--- config.mk ---
export PLATFORM = asap7
export DESIGN_NAME = des_dec_key_sched
export DESIGN_NICKNAME = d
export VERILOG_FILES = /design/src/rtl/des_dec_key_sched.sv
export SDC_FILE = /design/constraint.sdc
export NUM_CORES = 1
export LEC_CHECK = 0
export BUFFER_PORTS_ARGS = -buffer_cell BUFx2_ASAP7_75t_R
export CORE_ASPECT_RATIO = 2
export CORE_UTILIZATION = 59
export CORNER = BC
export CTS_CLUSTER_SIZE = 10
export DETAILED_ROUTE_END_ITERATION = 6
export HOLD_SLACK_MARGIN = 5.0
export PLACE_DENSITY = 0.87
export SKIP_CTS_REPAIR_TIMING = 1
export SYNTH_ARGS = -nofsm -noshare
export SYNTH_HDL_FRONTEND = slang
export SYNTH_SLANG_ARGS = --single-unit
--- constraint.sdc ---
# times in ps, capacitances in fF
create_clock -name clk -period 350 [get_ports clk]
set_input_delay 0 -clock clk [delete_from_list [all_inputs] [get_ports clk]]
set_output_delay 0 -clock clk [all_outputs]
set_load 5 [all_outputs]
--- src/rtl/des_dec_key_sched.sv ---
// Iterative DES key schedule: PC-1 at load, then one subkey per accepted handshake, K16 first.
// Optional `DES_KS_ENC_MODE_EN adds enc_mode for encryption order (K1 first).
module des_dec_key_sched (
  input  logic        clk,
  input  logic        rst_n,
  input  logic [63:0] key_in,
  input  logic        key_load,
`ifdef DES_KS_ENC_MODE_EN
  input  logic        enc_mode,
`endif
  output logic        key_ready,
  output logic [47:0] sk_out,
  output logic [3:0]  sk_idx,
  output logic        sk_valid,
  input  logic        sk_ready,
  output logic        done
);

  typedef enum logic {S_IDLE, S_RUN} state_t;

  localparam int unsigned PC1_TAB [56] = '{
    57, 49, 41, 33, 25, 17,  9,  1, 58, 50, 42, 34, 26, 18,
    10,  2, 59, 51, 43, 35, 27, 19, 11,  3, 60, 52, 44, 36,
    63, 55, 47, 39, 31, 23, 15,  7, 62, 54, 46, 38, 30, 22,
    14,  6, 61, 53, 45, 37, 29, 21, 13,  5, 28, 20, 12,  4};

  localparam int unsigned PC2_TAB [48] = '{
    14, 17, 11, 24,  1,  5,  3, 28, 15,  6, 21, 10,
    23, 19, 12,  4, 26,  8, 16,  7, 27, 20, 13,  2,
    41, 52, 31, 37, 47, 55, 30, 40, 51, 45, 33, 48,
    44, 49, 39, 56, 34, 53, 46, 42, 50, 36, 29, 32};

  // DES bit n lives at vector index (width - n); tables are 1-based DES numbering.
  function automatic logic [55:0] pc1(input logic [63:0] k);
    pc1 = '0;
    for (int unsigned i = 0; i < 56; i++) pc1[55-i] = k[64-PC1_TAB[i]];
  endfunction

  function automatic logic [47:0] pc2(input logic [55:0] cd);
    pc2 = '0;
    for (int unsigned i = 0; i < 48; i++) pc2[47-i] = cd[56-PC2_TAB[i]];
  endfunction

  function automatic logic [27:0] rot(input logic [27:0] v, input logic left, input logic two);
    case ({left, two})
      2'b00:   rot = {v[0], v[27:1]};
      2'b01:   rot = {v[1:0], v[27:2]};
      2'b10:   rot = {v[26:0], v[27]};
      default: rot = {v[25:0], v[27:26]};
    endcase
  endfunction

  state_t      r_state, w_state_nxt;
  logic [27:0] r_c, r_d, w_c_nxt, w_d_nxt;
  logic [3:0]  r_rnd, w_rnd_nxt;
  logic        r_done, w_done_nxt;
  logic [55:0] w_pc1;
  logic [3:0]  w_rnd_inc;
  logic        w_two;
  logic        w_enc_load;
  logic        w_enc_run;

`ifdef DES_KS_ENC_MODE_EN
  logic r_enc;
  assign w_enc_load = enc_mode;
  assign w_enc_run  = r_enc;

  always_ff @(posedge clk or negedge rst_n) begin
    if (!rst_n)                             r_enc <= 1'b0;
    else if (r_state == S_IDLE && key_load) r_enc <= enc_mode;
  end
`else
  assign w_enc_load = 1'b0;
  assign w_enc_run  = 1'b0;
`endif

  assign w_pc1     = pc1(key_in);
  assign w_rnd_inc = r_rnd + 4'd1;
  // Shift schedule is palindromic, so decrypt-right and encrypt-left share it: 1 at steps 1, 8, 15.
  assign w_two     = !(w_rnd_inc == 4'd1 || w_rnd_inc == 4'd8 || w_rnd_inc == 4'd15);

  always_comb begin
    w_state_nxt = r_state;
    w_c_nxt     = r_c;
    w_d_nxt     = r_d;
    w_rnd_nxt   = r_rnd;
    w_done_nxt  = 1'b0;
    case (r_state)
      S_IDLE: begin
        if (key_load) begin
          w_state_nxt = S_RUN;
          w_rnd_nxt   = '0;
          if (w_enc_load) begin
            w_c_nxt = rot(w_pc1[55:28], 1'b1, 1'b0);
            w_d_nxt = rot(w_pc1[27:0],  1'b1, 1'b0);
          end else begin
            w_c_nxt = w_pc1[55:28];
            w_d_nxt = w_pc1[27:0];
          end
        end
      end
      default: begin
        if (sk_ready) begin
          if (r_rnd == 4'd15) begin
            w_state_nxt = S_IDLE;
            w_done_nxt  = 1'b1;
          end else begin
            w_rnd_nxt = w_rnd_inc;
            w_c_nxt   = rot(r_c, w_enc_run, w_two);
            w_d_nxt   = rot(r_d, w_enc_run, w_two);
          end
        end
      end
    endcase
  end

  always_ff @(posedge clk or negedge rst_n) begin
    if (!rst_n) begin
      r_state <= S_IDLE;
      r_c     <= '0;
      r_d     <= '0;
      r_rnd   <= '0;
      r_done  <= 1'b0;
    end else begin
      r_state <= w_state_nxt;
      r_c     <= w_c_nxt;
      r_d     <= w_d_nxt;
      r_rnd   <= w_rnd_nxt;
      r_done  <= w_done_nxt;
    end
  end

  assign key_ready = (r_state == S_IDLE);
  assign sk_valid  = (r_state == S_RUN);
  assign done      = r_done;
  assign sk_out    = pc2({r_c, r_d});
  assign sk_idx    = w_enc_run ? r_rnd : (4'd15 - r_rnd);

endmodule

=== Word level (Yosys, flattened, before mapping) ===
Index checks and enable logic that the tools add are counted.
W data, S select, Z words.

* Bits in registers: 62
* Bits of input ports: 68
* Output and inout bits: 55

* $add $sub $neg: 2
* Eq/ne operators: 6
* Mux-type cells: 21
* Bitwise gates (word level): 1
* Reductions and logical operators: 6

{| class="wikitable"
|+ Operators with widths
! cell !! number
|-
| $mux W28 || 8
|-
| $pmux W28 S2 || 2
|-
| $mux W4 || 4
|-
| $eq A4 B4 Y1 const B || 3
|-
| $mux W1 || 7
|-
| $add A4 B1 Y4 const B || 1
|-
| $eq A4 B1 Y1 const B || 1
|-
| $ne A2 B2 Y1 const B || 2
|-
| $sub A4 B4 Y4 const A || 1
|-
| $reduce_and A3 Y1 || 1
|-
| $logic_not A2 Y1 || 1
|-
| $logic_or A1 B1 Y1 || 2
|-
| $reduce_bool A2 Y1 || 1
|-
| $logic_not A1 Y1 || 1
|-
| $not A1 Y1 || 1
|}

=== Logic depth before layout (Yosys ltp) ===
Gate-level depths: netlist of run 1.

* Depth after elaboration: 10
* Gate-level depth with buffers: 7
* Mapped depth without buffers: 4

=== Least setup slack after synthesis of run 1 ===
OpenSTA, ideal clock, no wires.

* Path kind: register to register
* Start point: register r_rnd[1]
* End point: register r_c[23]
* Arrival time: 193.7 ps
* Required time: 335.4 ps
* Path slack: 141.7 ps
* Stages on the path, launching flop included: 7
* Buffers on the path: 2
* Clock period less this slack: 208.3 ps
* Cells stage by stage: DFFASRHQNx1 NOR2x1 AO21x2 BUFx6f BUFx12f OAI21x1 OA21x2

* Longest elaborated chain between the ends: 10
* Elaborated cells between the ends (all ways): 15

{| class="wikitable"
|+ RTL lines
! element !! RTL line !! RTL
|-
| start, declared || 55 || <nowiki>logic [3:0] r_rnd, w_rnd_nxt;</nowiki>
|-
| start signal, assigned || 128 || <nowiki>r_rnd <= w_rnd_nxt;</nowiki>
|-
| $add A4 B1 Y4 || 78 || <nowiki>assign w_rnd_inc = r_rnd + 4'd1;</nowiki>
|-
| $eq A4 B1 Y1 or $eq A4 B4 Y1 (tied branches) || 80 || <nowiki>assign w_two = !(w_rnd_inc == 4'd1 || w_rnd_inc == 4'd8 || w_rnd_inc == 4'd15);</nowiki>
|-
| $logic_or A1 B1 Y1 (2 in a row) || 80 ||
|-
| $logic_not A1 Y1 || 80 ||
|-
| $logic_not A2 Y1 || 45 || <nowiki>case ({left, two})</nowiki>
|-
| $pmux W28 S2 || 45 ||
|-
| $mux W28 || 104 || <nowiki>if (r_rnd == 4'd15) begin</nowiki>
|-
| $mux W28 || 103 || <nowiki>if (sk_ready) begin</nowiki>
|-
| $mux W28 || 88 || <nowiki>case (r_state)</nowiki>
|-
| end signal, assigned || 126 || <nowiki>r_c <= w_c_nxt;</nowiki>
|-
| end, declared || 54 || <nowiki>logic [27:0] r_c, r_d, w_c_nxt, w_d_nxt;</nowiki>
|}

Parallel ways exist; a longest one is shown, timed or not. The select of a mux whose other input is x is not followed.
A chain may end at the register's enable or synchronous reset.

=== Worst setup path after layout of run 1 ===
* Start point: register r_state (netlist: sk_valid)
* End point: register r_d[13]

* Longest elaborated chain between the ends: 2
* Elaborated cells between the ends (all ways): 5

{| class="wikitable"
|+ RTL lines
! element !! RTL line !! RTL
|-
| start, declared || 53 || <nowiki>state_t r_state, w_state_nxt;</nowiki>
|-
| start signal, assigned || 125 || <nowiki>r_state <= w_state_nxt;</nowiki>
|-
| $ne A2 B2 Y1 (no source line) or $reduce_bool A2 Y1 (tied branches) || -- ||
|-
| $reduce_and A3 Y1 (no source line) || -- ||
|-
| end signal, assigned || 127 || <nowiki>r_d <= w_d_nxt;</nowiki>
|-
| end, declared || 54 ||
|}

Parallel ways exist; a longest one is shown, timed or not.

==> metrics.txt, run 1 <==
worst slew pin tran=241 ps; mapped cell area=66.1 µm²; TritonCTS clock tree=built; Ys Warns=1; critical path's largest stage delay=76 ps; final wirelength=1.59 mm; Area Overhead vs Synth=27.7%; Max clock buf depth=2; type of the worst setup path=flip-flop to flip-flop; CP max-delay cell=AND3x1; clock root cell=BUFx4; Net count, final=806; Leak Pwr=41.5 nW; CP top delay family=simple AND/OR/NAND/NOR gates; vias in the first global route=4930; worst rel slew slack=24.8%; die width=9.49 µm; Yosys cell types=32; VDD IR max=0.00857 V; Starting Density=59.8%; overall power=0.00233 W; status=finished, violations left; failing checks=hold timing; final RePlAce weighted congestion=0.555; Fin. Hold Viols=5; clock sink count=62; Overall Global Routing Usage=11.1%; clk_skew=2.56 ps; Mapped Cells=509; worst skew pair latency=46 ps; Yosys top cell by area=DFFASRHQNx1; final period utilization=78.5%; Critical Path AT=307 ps; Async SR Flop Fraction=100%; Die Y=17.0 µm; # DRC=0; Buffers on Ports=114; FF+latch count, synth=62; M3 routed wirelength=903 µm; hold_ws=-4.59 ps; Post-DRT Antenna Nets=0; routed length on M2=465 µm; crit-path cells=INVx3 > AND3x1 > NOR2x2 > AOI221x1 > BUFx2; reg-to-reg setup timing slack=75 ps; grt ovf=0; Final min period=275 ps; RSZ-0062 raised after global routing=false; Row Count=55; top_reg_cell synth=DFFASRHQNx1; max_cap viols=0; Hold Path Class=primary input to asynchronous set/reset pin; die area=161 µm²; core region area=111 µm²; PwrDens=27600 nW/µm²; drt via density=6.70; drt first-iter violations=123; cts bufs inserted=9; first-pass detailed-route iteration total=3; first-pass GRT wire length=2.30 mm; pin count of the biggest net entering global routing=63; startpoint types=flip-flop; n_diodes=0; Worst Path Max Fanout=30; top routing layer used=M5; average size of a mapped cell=0.130 µm²; part of the Yosys area used for sequential elements=35.5%; CP required=382 ps; Ports=123; M4 wire len=159 µm; dpl hpwl=1.03 mm; Worst Setup End Kind=flip-flop; H-tree Lvls=3; # setup viols final=0; layout cell share with drive strength beyond 1=43.4%; setup_tns=0 ps; top post-synthesis cells by area=DFFASRHQNx1 (36%), OAI21x1 (8.1%), AO21x1 (7.8%); Synth top area share=35.5%; buffers and inverters on the worst path=2; max-slew violations=0; DR vias=5696; highest clock rate=3640 MHz; clock-pin transition on the worst setup and hold timing paths=15 ps; routed length per instance=1.87 µm
## report_power, final
part,switching [W],total [W],internal [W]
logic,0.000903,0.00154,0.000634
clock network,0.0000906,0.000215,0.000125
registers,0.000111,0.000576,0.000465
## metal layers
metal  global-route usage [%]  up-vias
M4                       3.67       70
M6                          0        0
M7                          0        -
M2                       21.7     3094
M1                          -     2102
M3                       25.0      430
M5                       3.71        0
## logic make-up (layout without fill, tap and decap cells)
| family | after synthesis | in the layout | synth area share [%] |
|---|---|---|---|
| compound gates | 222 | 222 | 38.8 |
| buf+inv | 154 | 324 | 15.9 |
| simple gates | 69 | 69 | 9.44 |
| flops | 62 | 62 | 35.5 |
| other cells | 1 | 62 | 0.0661 |
| xor+xnor | 1 | 1 | 0.243 |
## final timing paths
check,from,end,cells after the start
max reg2reg,sk_valid,r_d[13],5
min,rst_n,r_c[18],2
max in group asynchronous,rst_n,r_d[17],2
min in group clk,key_in[46],r_c[14],5
min reg2reg,r_d[23],r_d[22],2
max,sk_valid,r_d[13],5
## flip-flops by register name, summed over array words and instances (netlist names)
register / count
sk_valid: 1
r_rnd: 4
r_d: 28
r_c: 28
done: 1
## cells in the mapped netlist, types with 2 or more instances
| master | number |
|---|---|
| AND3x1 | 5 |
| OR4x1 | 2 |
| BUFx3 | 9 |
| AO22x1 | 11 |
| BUFx4f | 2 |
| AO21x1 | 59 |
| AND4x1 | 2 |
| BUFx12f | 2 |
| OR3x1 | 44 |
| AOI211x1 | 25 |
| BUFx2 | 70 |
| OAI22x1 | 10 |
| OAI21x1 | 46 |
| INVx1 | 63 |
| AND2x2 | 12 |
| BUFx6f | 6 |
| DFFASRHQNx1 | 62 |
| AOI21x1 | 24 |
| OA21x2 | 42 |
## metrics by stage
stage	instance area, µm²	setup slack (ps)	util [%]	instances
final	84.4	75.3	76.3	850
after global routing	84.4	66.3	76.3	850
after CTS	75.6	87.7	68.3	728
after detailed placement	73.8	90.7	66.7	715
after global placement	73.8	92.0	66.7	715
after floorplan	68.8	142	-	570
## placed cells by master (no fill, tap or decap), types with 2 or more instances in the layout
cell and instances:
AOI211x1 25, DFFASRHQNx1 62, AO22x1 11, AND3x1 5
AND2x2 12, BUFx3 7, TIEHIx1 62, OAI22x1 10
AOI21x1 24, OAI21x1 46, OR3x1 44, BUFx4 9
AND4x1 2, BUFx2 236, OR4x1 2, BUFx6f 4
OA21x2 42, BUFx8 2, INVx1 63, BUFx12 2
AO21x1 59
## cell type report
cell class                 count  area (µm²)
sequential                    62        23.5
fill                         525        26.2
tap                          110        3.21
clock buffer                  13        1.74
timing repair buffer         247        18.4
tie                           62        2.71
multi-input combinational    292        32.1
inverter                      64        2.83
Note: power is estimated with default switching activity, not from simulation.
==> inputs of run 2 (changes only) <==
--- a/config.mk
+++ b/config.mk
@@ -5,14 +5,15 @@
 export SDC_FILE = /design/constraint.sdc
 export NUM_CORES = 1
 export LEC_CHECK = 0
+export ABC_AREA = 1
 export BUFFER_PORTS_ARGS = -buffer_cell BUFx2_ASAP7_75t_R
 export CORE_ASPECT_RATIO = 2
-export CORE_UTILIZATION = 59
+export CORE_UTILIZATION = 51
 export CORNER = BC
 export CTS_CLUSTER_SIZE = 10
 export DETAILED_ROUTE_END_ITERATION = 6
 export HOLD_SLACK_MARGIN = 5.0
-export PLACE_DENSITY = 0.87
+export PLACE_DENSITY = 0.79
 export SKIP_CTS_REPAIR_TIMING = 1
 export SYNTH_ARGS = -nofsm -noshare
 export SYNTH_HDL_FRONTEND = slang
==> constraint.sdc (replaced) <==
# times in ps, capacitances in fF
create_clock -name clk -period 225 [get_ports clk]
set_input_delay 0 -clock clk [delete_from_list [all_inputs] [get_ports clk]]
set_output_delay 0 -clock clk [all_outputs]
set_load 5 [all_outputs]
==> run 2 against run 1 <==
  * The flow still finishes with violations (hold timing)
  * Final cell count is 18% higher
  * Clock power is 60% higher
  * Worst setup slack worse by 74 ps
  * Fmax increased by 23%
  * Die area is 30% higher
  * Global-route usage decreased by 1.0 points
  * Critical endpoint is now r_c[18]
  * Power up 86%
  * Clock skew rose by 0.35 ps
  * Non-clock buffer count increased by 64
  * Largest power group unchanged
  * Worst hold slack worse by 4.1 ps
  * Highest routed layer unchanged
  * Core utilization decreased by 8.4 points
  * Sequential power up 72%
==> metrics.txt, run 2 <==
status=finished, violations left; failing checks=hold timing; H-tree Lvls=3; buffers and inverters on the worst path=3; Fin. Hold Viols=20; FF+latch count, synth=62; final period utilization=99.5%; crit-path cells=BUFx3 > INVx1 > NOR2x1 > NAND2x1 > NAND2x2 > BUFx6f > OAI21x1 > AOI21x1 > OAI21x1; # setup viols final=0; clk_skew=2.92 ps; type of the worst setup path=flip-flop to flip-flop; most common cell after layout, fill and taps aside=BUFx2; part of the Yosys area used for sequential elements=30.1%; top_reg_cell synth=DFFASRHQNx1; Max clock buf depth=2; Final Util=68.0%; Synth top area share=30.1%; critical path's largest stage delay=58 ps; Leak Pwr=53.0 nW; Buffers on Ports=114; pin count of the biggest net entering global routing=51; first-pass detailed-route iteration total=4; Synth top cells by count=OAI21x1 (157), AOI21x1 (68), BUFx2 (65); grt ovf=0; startpoint types=flip-flop; Worst Setup End Kind=flip-flop; Ports=123; clock root cell=BUFx4; CP required=258 ps; vias in the first global route=5495; Final min period=224 ps; Critical Path AT=257 ps; max-slew violations=0; Starting Density=52.0%; # DRC=0; final wirelength=1.87 mm; CP top delay family=flip-flops; clock-pin transition on the worst setup and hold timing paths=17 ps; routed length per instance=1.86 µm; PwrDens=42400 nW/µm²; most used cell, CP=OAI21x1; average size of a mapped cell=0.133 µm²; most instantiated library cell after synthesis=OAI21x1; Regs by FF count=r_c x28, r_d x28, r_rnd x4; top post-synthesis cells by area=DFFASRHQNx1 (30%), OAI21x1 (23%), NAND3x1 (11%); DP Area=87.5 µm²; highest clock rate=4470 MHz; drt via density=6.33; Net count, final=942; Worst Path Max Fanout=17; mapped cell area=78.2 µm²; Row Count=64; Ys Warns=1; worst skew pair latency=47 ps; clock sink count=62; layout cell share with drive strength beyond 1=39.9%; core region area=150 µm²; CP max-delay cell=DFFASRHQNx1; Layout fillers=685; drt first-iter violations=101; DR vias=6374; Design Area, Final=102 µm²; worst slew pin tran=112 ps; hold_ws=-8.72 ps; RSZ-0062 raised after global routing=true; dpl hpwl=1.25 mm; Area Overhead vs Synth=30.6%; die width=10.8 µm; Async SR Flop Fraction=100%; VDD IR max=0.0116 V; Hold Path Class=primary input to flip-flop; most frequent cells in the layout=BUFx2 (283), OAI21x1 (157), AOI21x1 (68); Yosys cell types=23; final RePlAce weighted congestion=0.565; Mapped Cells=588; Die Y=19.5 µm; n_diodes=0; Overall Global Routing Usage=10.1%; first-pass GRT wire length=2.71 mm; cts bufs inserted=9; Yosys top cell by area=DFFASRHQNx1; Post-DRT Antenna Nets=0; die area=210 µm²; max_cap viols=0; TritonCTS clock tree=built; worst rel slew slack=64.9%
-- run 2: metrics by stage --
step	power [W]	cells	worst slack [ps]	TNS [ps]
4_1_cts	0.00417	835	1.31	0
6_report	0.00433	1007	1.04	0
3_5_place_dp	0.00383	819	6.37	0
2_1_floorplan	0.00356	649	10.9	0
3_3_place_gp	0.00379	819	11.8	0
5_1_grt	0.00448	1007	-0.703	-3.14
-- run 2: cell type report --
cell class	count	area (µm²)	share of cell area [%]
well taps	128	3.73	3.66
clock inverters	4	0.335	0.328
tie cells	62	2.71	2.66
clock buffers	12	1.50	1.47
inverters	61	2.73	2.67
flip-flops and latches	62	23.5	23.0
multi-input cells	367	43.3	42.4
repair buffers	311	24.2	23.8
-- run 2: logic make-up (layout without fill, tap and decap cells) --
kind of cell | after synthesis | after routing | share of synthesized area [%]
compound gates | 231 | 231 | 34.3
buf+inv | 158 | 388 | 14.6
flops | 62 | 62 | 30.1
other cells | 1 | 62 | 0.0559
simple gates | 136 | 136 | 21.0
-- run 2: worst reg2reg max path, stage delays in order (launching register included) --
cell         delay [ps]
DFFASRHQNx1          58
BUFx3                22
INVx1                12
NOR2x1               12
NAND2x1              13
NAND2x2              18
BUFx6f               26
OAI21x1              27
AOI21x1              12
OAI21x1              12
-- run 2: where the power goes --
group          switching [W]  total [W]  internal (W)
sequential          0.000288   0.000988      0.000700
clock               0.000168   0.000343      0.000175
combinational        0.00182    0.00300       0.00119
total                0.00227    0.00433       0.00206
-- run 2: per-layer routing --
layer  wire length (µm)  share of wire [%]  track usage (%)
M7                    0                  0                0
M6                    0                  0                0
M5                   74                4.0             3.21
M4                  164                8.8             2.59
M3                 1090                 58             23.1
M2                  539                 29             19.6
-- run 2: worst paths after layout --
check	start	cells past startpoint	endpoint	slack [ps]
setup / recovery	r_rnd[0]	9	r_c[18]	1
hold / removal	key_in[21]	5	r_c[9]	-9
setup reg to reg	r_rnd[0]	9	r_c[18]	1
hold reg to reg	r_d[25]	3	r_d[24]	58
max in group asynchronous	rst_n	6	r_d[13]	192
min in group asynchronous	rst_n	5	r_c[7]	11
